### config.mk
export PLATFORM = asap7
export DESIGN_NAME = rcc_seq
export DESIGN_NICKNAME = d
export VERILOG_FILES = /design/src/rtl/rcc_pkg.sv /design/src/rtl/rcc_ce_div.sv /design/src/rtl/rcc_seq.sv
export SDC_FILE = /design/constraint.sdc
export NUM_CORES = 1
export LEC_CHECK = 0
export BUFFER_PORTS_ARGS = -buffer_cell BUFx2_ASAP7_75t_R
export CAP_MARGIN = 20
export CORE_MARGIN = 2.5
export CORE_UTILIZATION = 40
export CORNER = TC
export CTS_BUF_LIST = BUFx2_ASAP7_75t_R BUFx4_ASAP7_75t_R BUFx8_ASAP7_75t_R
export DETAILED_ROUTE_END_ITERATION = 16
export PLACE_DENSITY_LB_ADDON = 0.12
export SETUP_SLACK_MARGIN = 40.0
export SYNTH_ARGS = -nofsm -noshare
export SYNTH_HDL_FRONTEND = slang
export SYNTH_SLANG_ARGS = --single-unit
### constraint.sdc
# times in ps, capacitances in fF
create_clock -name CLK -period 620 [get_ports CLK]
set_input_delay 62 -clock CLK [delete_from_list [all_inputs] [get_ports CLK]]
set_output_delay 62 -clock CLK [all_outputs]
set_load 0.5 [all_outputs]
### src/rtl/rcc_pkg.sv
// rcc_pkg: shared state encoding, default timing constants and counter sizing for rcc_seq
package rcc_pkg;

    localparam logic [1:0] ST_HOLD    = 2'd0;
    localparam logic [1:0] ST_RELEASE = 2'd1;
    localparam logic [1:0] ST_RUN     = 2'd2;

    localparam int RCC_HOLD    = 10;
    localparam int RCC_STAGGER = 4;
    localparam int RCC_DIV     = 27;

    // The sequence counter stops one past the last release edge, so it must hold total+1.
    function automatic int seq_w(input int hold, input int num_ch, input int stagger);
        return $clog2(hold + (num_ch - 1) * stagger + 2);
    endfunction

endpackage

### src/rtl/rcc_ce_div.sv
// rcc_ce_div: per-channel programmable clock-enable divider gated by the channel release
module rcc_ce_div
    import rcc_pkg::*;
#(
    parameter int DIV_W   = 16,
    parameter int DEF_DIV = RCC_DIV
) (
    input  logic             CLK,
    input  logic             RESET,
    input  logic             clr,
    input  logic             en,
    input  logic [DIV_W-1:0] div_val,
    input  logic             div_load,
    output logic             ce
);

    localparam logic [DIV_W-1:0] ONE = DIV_W'(1);

    logic [DIV_W-1:0] div_q, cnt, cnt_d, d_cur, d_sel;
    logic             en_q;

    always_comb begin
        d_cur = div_q == '0 ? ONE : div_q;
        d_sel = div_load ? (div_val == '0 ? ONE : div_val) : d_cur;
        cnt_d = (!en_q || clr || div_load || cnt == d_cur - ONE) ? '0 : cnt + ONE;
    end

    always_ff @(posedge CLK) begin
        if (RESET) begin
            div_q <= DIV_W'(DEF_DIV);
            cnt   <= '0;
            en_q  <= 1'b0;
            ce    <= 1'b0;
        end else begin
            div_q <= div_load ? div_val : div_q;
            cnt   <= cnt_d;
            en_q  <= en;
            ce    <= en && cnt_d == d_sel - ONE;
        end
    end

endmodule

### src/rtl/rcc_seq.sv
// rcc_seq: staggered active-low channel reset sequencer with per-channel clock-enable ticks
module rcc_seq
    import rcc_pkg::*;
#(
    parameter int NUM_CH         = 4,
    parameter int HOLD_CYCLES    = RCC_HOLD,
    parameter int STAGGER_CYCLES = RCC_STAGGER,
    parameter int DIV_W          = 16,
    parameter int DEF_DIV        = RCC_DIV
) (
    input  logic                    CLK,
    input  logic                    RESET,
    input  logic                    SW_RST_REQ,
    input  logic [NUM_CH*DIV_W-1:0] DIV_VAL,
    input  logic [NUM_CH-1:0]       DIV_LOAD,
    output logic [NUM_CH-1:0]       RESETn_O,
    output logic [NUM_CH-1:0]       CE_O,
    output logic                    READY,
    output logic [1:0]              STATE_O
);

    localparam int   TOTAL = HOLD_CYCLES + (NUM_CH - 1) * STAGGER_CYCLES;
    localparam int   CW    = seq_w(HOLD_CYCLES, NUM_CH, STAGGER_CYCLES);
    localparam logic SKIP  = (STAGGER_CYCLES == 0) || (NUM_CH == 1);

    logic [CW-1:0]     cnt;
    logic [1:0]        state;
    logic [NUM_CH-1:0] rel, rstn_d;

    always_comb begin
        rel = '0;
        for (int i = 0; i < NUM_CH; i++)
            rel[i] = state != ST_RUN && cnt == CW'(HOLD_CYCLES + i * STAGGER_CYCLES);
        rstn_d = (RESET || SW_RST_REQ) ? '0 : RESETn_O | rel;
    end

    // A software request edge is itself the new E0, so counting resumes one step ahead.
    always_ff @(posedge CLK) begin
        if (RESET) begin
            state <= ST_HOLD;
            cnt   <= '0;
            READY <= 1'b0;
        end else if (SW_RST_REQ) begin
            state <= ST_HOLD;
            cnt   <= CW'(1);
            READY <= 1'b0;
        end else begin
            cnt   <= state != ST_RUN ? cnt + CW'(1) : cnt;
            state <= (state == ST_HOLD && cnt == CW'(HOLD_CYCLES)) ? (SKIP ? ST_RUN : ST_RELEASE)
                   : (state == ST_RELEASE && cnt == CW'(TOTAL)) ? ST_RUN : state;
            READY <= READY | (state != ST_RUN && cnt == CW'(TOTAL));
        end
        RESETn_O <= rstn_d;
    end

    assign STATE_O = state;

    for (genvar c = 0; c < NUM_CH; c++) begin : g_ch
        rcc_ce_div #(.DIV_W(DIV_W), .DEF_DIV(DEF_DIV)) u_div (
            .CLK     (CLK),
            .RESET   (RESET),
            .clr     (SW_RST_REQ),
            .en      (rstn_d[c]),
            .div_val (DIV_VAL[c*DIV_W +: DIV_W]),
            .div_load(DIV_LOAD[c]),
            .ce      (CE_O[c])
        );
    end

endmodule

==> reports/results.txt, run 1 <==
Post-DP HPWL: 3.633 mm
CP max FO: 15
CTS sink count: 148
# diodes: 0
Site Rows: 79
H-tree depth: 4
Pin count of the biggest net entering global routing: 34
Net Switching: 0.2244 mW
Max_slew headroom: 52.92%
Critical path endpoint category: register
Comb power frac: 23.2%
Mapped Area: 189.0 um^2
Io pins: 82
FMAX: 1.804 GHz
Slew @ Worst Pin: 150.6 ps
Starting Density: 40.92%
Total power: 0.6956 mW
Nature of the critical path startpoint: register
Ys flop type: DFFHQNx1
Register area share after synthesis: 22.84%
Vias in the first global route: 12,280
Worst EP required: 677 ps
Sum of negative setup slack: 0 ps
Clk slew on worst S/H paths: 18 ps
# Post-CTS Setup Buffers: 0
Clock Path Buffers: 2
Final #Nets: 1,612
Number of detailed-route iterations in the first pass: 4
PortBufs: 81
WP data arrival: 611 ps
Die area: 714.8 um^2
Lkg Pwr: 166.9 nW
Yosys cell types: 46
Total gr overflow: 0
CORE AREA: 461.9 um^2
Fillers: 2,353
Final setup violation count: 0
Sequential share of power: 43.8%
Fin Clk Skew: 5.707 ps
Root buffer cell: BUFx8
Net Sw Frac: 32.26%
Placed Area: 194.4 um^2
Async set or reset register ratio after synthesis: 0%
PD cells: 3493 mW/mm^2
Synth Warn #: 1
Net Count, Synth: 1,578
Slew Limit Fails: 0
Area leader, netlist: DFFHQNx1
Num CTS Buffers: 17
Worst skew pair latency: 70 ps
Critical path type: reg2reg
Drt drc: 0
Final Hold Viols: 0
CTS resizes: 0
Post-layout instance area: 199.1 um^2
Yosys top cell area share: 22.84%
Minimum clock period after layout: 554.5 ps
Clock power frac: 33.0%
Die W: 26.74 um
Internal power: 0.4710 mW
Vias per inst: 8.067
CTS tree: done
DRT Wirelength: 4.508 mm
Global-route wire length before repair: 6.775 mm
Synth-to-layout area growth: 5.362%
GRT Overall Usage: 7.521%
Syn_area_per_cell: 0.1254 um^2
Die Ht: 26.74 um
Synth area leaders: DFFHQNx1 (23%), XNOR2x2 (7.7%), XOR2x2 (7.5%), NAND2x1 (5.9%), AND3x1 (5.6%)
Status: completed
Vias: 13,810
Fin crit share: 89.43%
Detailed-route wire length per cell: 2.633 um
Routability Congestion: 0.5881
Unrepaired setup endpoints after global routing: no
Cells after synthesis: 1,507
Max IR drop VDD: 0.001431 V
Share of cells above drive strength 1: 35.33%
Util after Layout: 43.11%
Hold-fix buffers, CTS: 0
Max-capacitance violation count: 0
Post-route ant nets: 0
Number of DRC markers in iteration 0: 288
Min-Delay Path Class: in2reg
Seq cells post-synth: 148
## power by group through the flow
stage          logic [mW]  clock network (mW)  registers (mW)
4_1_cts             0.162               0.234           0.305
5_1_grt             0.169               0.243           0.305
3_5_place_dp        0.161                   0           0.315
2_1_floorplan       0.142                   0           0.310
3_3_place_gp        0.161                   0           0.315
6_report            0.161               0.229           0.305
## Yosys cell counts, types with 5 or more instances
| cell | number |
|---|---|
| AND5x1 | 20 |
| AND4x1 | 48 |
| OA21x2 | 29 |
| BUFx6f | 5 |
| AOI21x1 | 43 |
| OA222x2 | 5 |
| AOI22x1 | 12 |
| OAI21x1 | 63 |
| AND5x2 | 6 |
| AO32x1 | 8 |
| AND3x1 | 121 |
| NOR2x1 | 82 |
| AO21x1 | 68 |
| INVx1 | 76 |
| AO221x1 | 5 |
| AO22x1 | 5 |
| AND2x2 | 97 |
| XNOR2x2 | 91 |
| XOR2x2 | 88 |
| DFFHQNx1 | 148 |
| NAND2x1 | 127 |
| NAND3x1 | 35 |
| OR3x1 | 55 |
| OR5x1 | 20 |
| OR4x1 | 34 |
| OA211x2 | 29 |
| BUFx3 | 11 |
| BUFx2 | 63 |
| AOI211x1 | 12 |
| NOR3x1 | 15 |
| OR2x2 | 47 |
| OA22x2 | 6 |
| AOI221x1 | 5 |
## registers in the layout (all words and copies together), names as in the netlist
name / count
cnt: 5
READY: 1
RESETn_O: 4
STATE_O: 2
g_ch.u_div.en_q: 4
g_ch.u_div.ce: 4
g_ch.u_div.cnt: 64
g_ch.u_div.div_q: 64
## layout by cell type, fill, tap and decap left out, types with 20 or more instances in the layout
master and n:
AND2x2 97, AND3x1 121, AND4x1 48, AND5x1 20, AO21x1 68, AOI21x1 43
BUFx2 82, DFFHQNx1 148, INVx1 75, NAND2x1 127, NAND3x1 35, NOR2x1 82
OA211x2 29, OA21x2 29, OAI21x1 63, OR2x2 47, OR3x1 55, OR4x1 34
OR5x1 20, XNOR2x2 91, XOR2x2 88
## layer usage
metal	up-vias	global-route usage (%)	routed length (um)
M7	-	0	0
M6	0	0	0
M5	0	1.395	92
M4	72	2.685	328
M3	536	14.86	2189
M2	7778	17.53	1897
M1	5425	-	-
## metrics by stage
step / setup WS, ps / std cells / hold slack, ps
3_5_place_dp: 68.70 / 1680 / 61.09
5_1_grt: 53.35 / 1712 / 13.63
6_report: 65.55 / 1712 / 18.90
3_3_place_gp: 73.40 / 1680 / 59.77
4_1_cts: 68.81 / 1712 / 13.41
2_1_floorplan: 123.8 / 1507 / 52.36
## path summary, 6_finish.rpt
path | endpoint | slack, ps | depth (start not counted) | from
setup / recovery | g_ch[1].u_div.ce$_SDFF_PP0_ | 66 | 11 | g_ch[1].u_div.div_q[3]$_SDFFE_PP1P_
hold / removal | g_ch[1].u_div.div_q[15]$_SDFFE_PP0P_ | 19 | 3 | DIV_VAL[31]
setup reg to reg | g_ch[1].u_div.ce$_SDFF_PP0_ | 66 | 11 | g_ch[1].u_div.div_q[3]$_SDFFE_PP1P_
hold reg to reg | g_ch[3].u_div.en_q$_SDFF_PP0_ | 61 | 1 | RESETn_O[3]$_DFF_P_
## worst max-delay path, cell delays in order, from the launching register on
cell      delay [ps]
DFFHQNx1          72
AND4x1            61
AND3x1            44
AO21x1            30
XNOR2x2           37
OR5x1             47
OR4x1             81
BUFx3             50
AOI211x1          17
OR4x1             21
AND5x1            42
AND5x2            32
## area by class of cell
class,instances,area [um^2],share of cell area [%]
Multi-Input combinational cell,1200,135.8,68.21
Clock buffer,18,3.047,1.530
Inverter,77,3.397,1.706
Sequential cell,148,43.16,21.67
Timing Repair Buffer,97,7.421,3.727
Tap cell,158,4.607,2.314
Clock inverter,14,1.677,0.8421
## cell families after synthesis
family	synth area share [%]
AO/OA/AOI/OAI	19.75
XOR/XNOR	15.28
AND/OR/NAND/NOR	36.83
buffers and inverters	5.300
flip-flops	22.84
No activity file was read; power rests on OpenSTA's default activity.
==> inputs of run 2 (changes only) <==
--- a/config.mk
+++ b/config.mk
@@ -12,8 +12,10 @@
 export CORNER = TC
 export CTS_BUF_LIST = BUFx2_ASAP7_75t_R BUFx4_ASAP7_75t_R BUFx8_ASAP7_75t_R
 export DETAILED_ROUTE_END_ITERATION = 16
-export PLACE_DENSITY_LB_ADDON = 0.12
+export PLACE_DENSITY = 0.6
 export SETUP_SLACK_MARGIN = 40.0
 export SYNTH_ARGS = -nofsm -noshare
 export SYNTH_HDL_FRONTEND = slang
+export SYNTH_HIERARCHICAL = 1
+export SYNTH_MINIMUM_KEEP_SIZE = 0
 export SYNTH_SLANG_ARGS = --single-unit
==> reports/results.txt, run 2 <==
Final Hold Viols: 0 (unchanged)
Ys flop type: DFFHQNx1
Yosys cell types: 42 (-8.7%)
FF-to-FF setup slack: 72 ps (+7 ps)
CTS sink count: 148 (unchanged)
Slew @ Worst Pin: 167.0 ps (+16.38 ps)
Syn_area_per_cell: 0.1260 um^2 (+0.46%)
CTS tree: done
Starting Density: 40.62% (-0.30 points)
PortBufs: 81 (unchanged)
Critical path endpoint category: register
Top delay family on crit path: simple AND/OR/NAND/NOR gates
Min-Delay Path Class: in2reg
Most common cell after layout, fill and taps aside: DFFHQNx1
Vias in the first global route: 11,350 (-7.6%)
Post-DP HPWL: 3.102 mm (-15%)
Area leader, netlist: DFFHQNx1
Synth-to-layout area growth: 5.976%
Vias per inst: 7.726 (-4.2%)
FMAX: 1.826 GHz (+1.2%)
Total gr overflow: 0 (unchanged)
Cells after synthesis: 1,408 (-6.6%)
WP data arrival: 615 ps (+3 ps)
Die area: 679.0 um^2 (-5.0%)
Max IR drop VDD: 0.001828 V (+28%)
Async set or reset register ratio after synthesis: 0% (unchanged)
Site Rows: 77 (-2.5%)
CORE AREA: 436.7 um^2 (-5.4%)
CP most frequent cell: AND3x1
Top Registers: g_ch.u_div/cnt: 64 flops, g_ch.u_div/div_q: 64 flops, cnt: 5 flops
Max-capacitance violation count: 0 (unchanged)
CP max FO: 13 (-2)
Io pins: 82 (unchanged)
Commonest cells after routing, fill and taps aside: DFFHQNx1 (148), NAND2x1 (108), XNOR2x2 (106)
Most frequent cell after synthesis: DFFHQNx1
Number of DRC markers in iteration 0: 209 (-27%)
Worst skew pair latency: 81 ps (+11 ps)
Sum of negative setup slack: 0 ps (unchanged)
Uppermost layer routed: M5
Final setup violation count: 0 (unchanged)
Fin Clk Skew: 5.072 ps (-0.6357 ps)
Lkg Pwr: 158.1 nW (-5.2%)
Util after Layout: 43.04% (-0.066 points)
Pin count of the biggest net entering global routing: 33 (-2.9%)
Synth area leaders: DFFHQNx1 (24%), XNOR2x2 (9.6%), NAND2x1 (5.3%), XOR2x2 (5.2%), AND2x2 (5.1%)
Drt drc: 0 (unchanged)
GRT Overall Usage: 6.652% (-0.87 points)
Final hold slack: 7.684 ps (-11.22 ps)
Routability Congestion: 0.5739 (-2.4%)
Fin crit share: 88.33% (-1.1 points)
Mapped Area: 177.4 um^2 (-6.1%)
Num CTS Buffers: 17 (unchanged)
Worst EP required: 687 ps (+10 ps)
DRT M2 WL: 1.575 mm (-17%)
Unrepaired setup endpoints after global routing: no
Post-route ant nets: 0 (unchanged)
H-tree depth: 4 (unchanged)
Synth Warn #: 36 (+35)
Nature of the critical path startpoint: register
Clock Path Buffers: 2 (unchanged)
Yosys top cell area share: 24.33% (+1.5 points)
Register area share after synthesis: 24.33% (+1.5 points)
Status: completed
Seq cells post-synth: 148 (unchanged)
Detailed-route wire length per cell: 2.337 um (-11%)
Vias: 12,570 (-9.0%)
Slew Limit Fails: 0 (unchanged)
PD cells: 3653 mW/mm^2 (+4.6%)
# diodes: 0 (unchanged)
Final #Nets: 1,532 (-5.0%)
Root buffer cell: BUFx4
Max stage delay on crit path: 90 ps (+9 ps)
Synth cell count leaders: DFFHQNx1 (148), NAND2x1 (108), XNOR2x2 (106)
Number of detailed-route iterations in the first pass: 4 (unchanged)
DRT Wirelength: 3.802 mm (-16%)
Die Ht: 26.06 um (-2.5%)
Critical path type: reg2reg
Clk slew on worst S/H paths: 17 ps (about the same)
Minimum clock period after layout: 547.6 ps (-6.811 ps)
Worst path slowest cell: OR5x1
Global-route wire length before repair: 5.845 mm (-14%)
CP Cell Sequence: AND3x1, AND3x1, AND3x1, XNOR2x2, OR4x1, OR5x1, AND4x1, XNOR2x2, AND5x1, AND4x2
M4 wire len: 289 um (-12%)
M3 Wirelength: 1.823 mm (-17%)
Share of cells above drive strength 1: 36.80% (+1.5 points)
CP Buf/Inv Count: 0 (-1)
Max_slew headroom: 47.80% (-5.1 points)
Net Count, Synth: 1,479 (-6.3%)
Die W: 26.06 um (-2.5%)
-- run 2: cell count changes in the layout (fill, tap and decap cells not counted), moves of 12 or more --
cell / before / now
AND4x1: 48 / 36
XNOR2x2: 91 / 106
AND3x1: 121 / 102
NAND2x1: 127 / 108
NOR2x1: 82 / 103
XOR2x2: 88 / 57
OR2x2: 47 / 61
AOI21x1: 43 / 24
NAND3x1: 35 / 20
OA211x2: 29 / 4
-- run 2: what timing repair did --
action / in CTS / in global routing
hold buffers: 1 / 1
resized for setup: 0 / 0
endpoints found under the hold margin: 1 / 1
setup endpoints to repair: 0 / 0
setup buffers: 0 / 0
-- run 2: layout make-up --
class | count | area [um^2]
fillers | 2183 | 248.7
flip-flops and latches | 148 | 43.16
clock inverters | 8 | 0.5978
repair buffers | 92 | 6.838
clock buffers | 23 | 3.849
inverters | 83 | 3.674
well taps | 154 | 4.491
multi-input cells | 1119 | 125.4
-- run 2: kinds of logic after synthesis --
logic type	Yosys count	synth area share, %
XOR/XNOR	167	15.13
flip-flops	148	24.33
buffers and inverters	141	4.989
AND/OR/NAND/NOR	698	38.77
AO/OA/AOI/OAI	254	16.78
-- run 2: final timing paths --
path                                            start                                    to  cells after the start
setup / recovery  g_ch[3].u_div/div_q[1]$_SDFFE_PP1P_           g_ch[3].u_div/ce$_SDFF_PP0_                     10
hold / removal                            DIV_VAL[47]  g_ch[2].u_div/div_q[15]$_SDFFE_PP0P_                      3
setup reg to reg  g_ch[3].u_div/div_q[1]$_SDFFE_PP1P_           g_ch[3].u_div/ce$_SDFF_PP0_                     10
hold reg to reg                      READY$_SDFF_PP0_                      READY$_SDFF_PP0_                      1
-- run 2: power by group --
group / internal (mW) / switching (mW)
Sequential: 0.291 / 0.0144
Clock: 0.123 / 0.108
Combinational: 0.0745 / 0.0761
-- run 2: per-stage QoR --
| stage | cells | instance area [um^2] | total power, mW | setup WS, ps |
|---|---|---|---|---|
| detailed placement | 1594 | 183.4 | 0.4655 | 76.05 |
| global placement | 1594 | 183.4 | 0.4650 | 81.12 |
| floorplan | 1408 | 177.4 | 0.4411 | 123.3 |
| finish | 1627 | 188.0 | 0.6867 | 72.36 |
| CTS | 1626 | 187.9 | 0.6922 | 77.13 |
| global route | 1627 | 188.0 | 0.7078 | 62.16 |
-- run 2: tightest hold or removal path, stage by stage --
cell     delay [ps]
BUFx2            17
OAI21x1          14
NOR2x1            8
-- run 2: layer usage --
layer,GRT usage (%),vias to the layer above
M7,0,-
M2,15.17,6915
M3,13.27,570
M4,2.065,77
M1,-,5008
M5,1.807,0
M6,0,0
==> inputs of run 3 (changes only) <==
--- a/config.mk
+++ b/config.mk
@@ -7,12 +7,14 @@
 export LEC_CHECK = 0
 export BUFFER_PORTS_ARGS = -buffer_cell BUFx2_ASAP7_75t_R
 export CAP_MARGIN = 20
+export CELL_PAD_IN_SITES_DETAIL_PLACEMENT = 2
+export CELL_PAD_IN_SITES_GLOBAL_PLACEMENT = 2
 export CORE_MARGIN = 2.5
 export CORE_UTILIZATION = 40
 export CORNER = TC
 export CTS_BUF_LIST = BUFx2_ASAP7_75t_R BUFx4_ASAP7_75t_R BUFx8_ASAP7_75t_R
 export DETAILED_ROUTE_END_ITERATION = 16
-export PLACE_DENSITY = 0.6
+export PLACE_DENSITY = 0.83
 export SETUP_SLACK_MARGIN = 40.0
 export SYNTH_ARGS = -nofsm -noshare
 export SYNTH_HDL_FRONTEND = slang
==> reports/results.txt, run 3 (same netlist as run 2, synthesis figures left out) <==
Drt drc: 0 (unchanged)
Share of cells above drive strength 1: 37.05% (+0.26 points)
Max stage delay on crit path: 91 ps (about the same)
Num CTS Buffers: 17 (unchanged)
DRT Wirelength: 4.246 mm (+12%)
Final hold slack: 8.079 ps (+0.3955 ps)
Non-Filler Instances: 1,633 (+0.37%)
CP Cell Sequence: AND3x1, AND3x1, AND3x1, XNOR2x2, OR4x1, OR5x1, AND4x1, XNOR2x2, AND5x1, AND4x2
Hold depth: 3 (unchanged)
CP most frequent cell: AND3x1
GR Util M3: 16.04% (+2.8 points)
Slew @ Worst Pin: 165.3 ps (-1.730 ps)
Number of detailed-route iterations in the first pass: 3 (-1)
H-tree depth: 4 (unchanged)
Critical path type: reg2reg
M2 Usage GRT: 15.86% (+0.70 points)
Starting Density: 40.62% (unchanged)
Min-Delay Path Class: in2reg
Die Ht: 26.06 um (unchanged)
Total gr overflow: 0 (unchanged)
FMAX: 1.804 GHz (-1.2%)
Detailed-route wire length per cell: 2.600 um (+11%)
Site Rows: 77 (unchanged)
Worst path slowest cell: OR5x1
Vias per inst: 7.788 (+0.81%)
CTS tree: done
Root buffer cell: BUFx4
Max IR drop VDD: 0.001274 V (-30%)
M4 GRT Util: 2.116% (+0.051 points)
Total power: 0.6824 mW (-0.63%)
Clock Path Buffers: 2 (unchanged)
Die area: 679.0 um^2 (unchanged)
Unrepaired setup endpoints after global routing: no
Vias in the first global route: 12,520 (+10%)
CP max FO: 13 (unchanged)
Fin Clk Skew: 5.276 ps (+0.2042 ps)
# Post-CTS Setup Buffers: 0 (unchanged)
CORE AREA: 436.7 um^2 (unchanged)
Io pins: 82 (unchanged)
Minimum clock period after layout: 554.3 ps (+6.670 ps)
Commonest cells after routing, fill and taps aside: DFFHQNx1 (148), NAND2x1 (108), XNOR2x2 (106)
Routability Congestion: 0.5676 (-1.1%)
Lkg Pwr: 158.6 nW (+0.27%)
WP data arrival: 622 ps (+7 ps)
Cells after DPL: 1,596 (+0.13%)
Pin count of the biggest net entering global routing: 30 (-9.1%)
Die W: 26.06 um (unchanged)
Most common cell after layout, fill and taps aside: DFFHQNx1
Number of DRC markers in iteration 0: 176 (-16%)
Status: completed
Final Hold Viols: 0 (unchanged)
Max_slew headroom: 48.34% (+0.54 points)
Final #Nets: 1,537 (+0.33%)
Synth-to-layout area growth: 6.148%
Slew Limit Fails: 0 (unchanged)
CTS sink count: 148 (unchanged)
Fin crit share: 89.41% (+1.1 points)
Worst Reg-to-Reg Cells: 10 (unchanged)
Post-route ant nets: 0 (unchanged)
Sum of negative setup slack: 0 ps (unchanged)
Worst skew pair latency: 83 ps (+2 ps)
Final setup violation count: 0 (unchanged)
Critical path endpoint category: register
Vias: 12,720 (+1.2%)
Worst EP required: 688 ps (about the same)
PortBufs: 81 (unchanged)
GRT Overall Usage: 7.458% (+0.81 points)
Global-route wire length before repair: 6.547 mm (+12%)
CTS resizes: 0 (unchanged)
# diodes: 0 (unchanged)
Top Registers: g_ch.u_div/cnt: 64 flops, g_ch.u_div/div_q: 64 flops, cnt: 5 flops
Max-capacitance violation count: 0 (unchanged)
GRT busiest layer: M3
Post-DP HPWL: 3.482 mm (+12%)
Hold-fix buffers, CTS: 2 (+1)
Nature of the critical path startpoint: register
Clk slew on worst S/H paths: 18 ps (about the same)
PD cells: 3624 mW/mm^2 (-0.79%)
==> run 3: changes by cell type in the layout (fill, tap and decap cells not counted) <==
cell and delta:
BUFx6f +2, INVx2 +2, INVx3 +1, INVx5 -2
BUFx8 -2, INVx4 +1, BUFx2 +4
==> run 3: critical path, delay by kind of cell (launching register included) <==
kind,cells,cell delay (ps)
AND/OR/NAND/NOR,8,401
flip-flops,1,68
XOR/XNOR,2,67
==> run 3: per-layer routing <==
layer / up-vias / wire length, um
M7: - / 0
M2: 7239 / 1697
M3: 374 / 2184
M6: 0 / 0
M5: 0 / 116
M4: 86 / 247
M1: 5019 / -
==> run 3: path summary, 6_finish.rpt <==
check                                      start                              endpoint  slack (ps)
min                                  DIV_VAL[30]  g_ch[1].u_div/div_q[14]$_SDFFE_PP0P_           8
min reg2reg                     READY$_SDFF_PP0_                      READY$_SDFF_PP0_          54
max reg2reg  g_ch[2].u_div/div_q[0]$_SDFFE_PP1P_           g_ch[2].u_div/ce$_SDFF_PP0_          66
max          g_ch[2].u_div/div_q[0]$_SDFFE_PP1P_           g_ch[2].u_div/ce$_SDFF_PP0_          66
==> run 3: final cells by class <==
type                    count  area, um^2
fillers                  2684       248.4
multi-input cells        1119       125.4
flip-flops and latches    148       43.16
repair buffers             97       7.348
well taps                 154       4.491
inverters                  83       3.674
clock buffers              22       3.572
clock inverters            10      0.6707
==> run 3: where the power goes <==
part / total, mW / internal (mW) / leakage (nW) / switching, mW
clock network: 0.224 / 0.114 / 5.46 / 0.110
logic: 0.152 / 0.0749 / 120 / 0.0771
registers: 0.306 / 0.291 / 32.8 / 0.0151
==> run 3: through the flow <==
stage / utilization (%) / setup slack, ps / instance area (um^2)
after global placement: 42.06 / 78.81 / 183.7
after CTS: 43.06 / 70.15 / 188.1
after floorplan: - / 123.3 / 177.4
after detailed placement: 42.06 / 69.27 / 183.7
after global routing: 43.11 / 56.28 / 188.3
final: 43.11 / 65.69 / 188.3
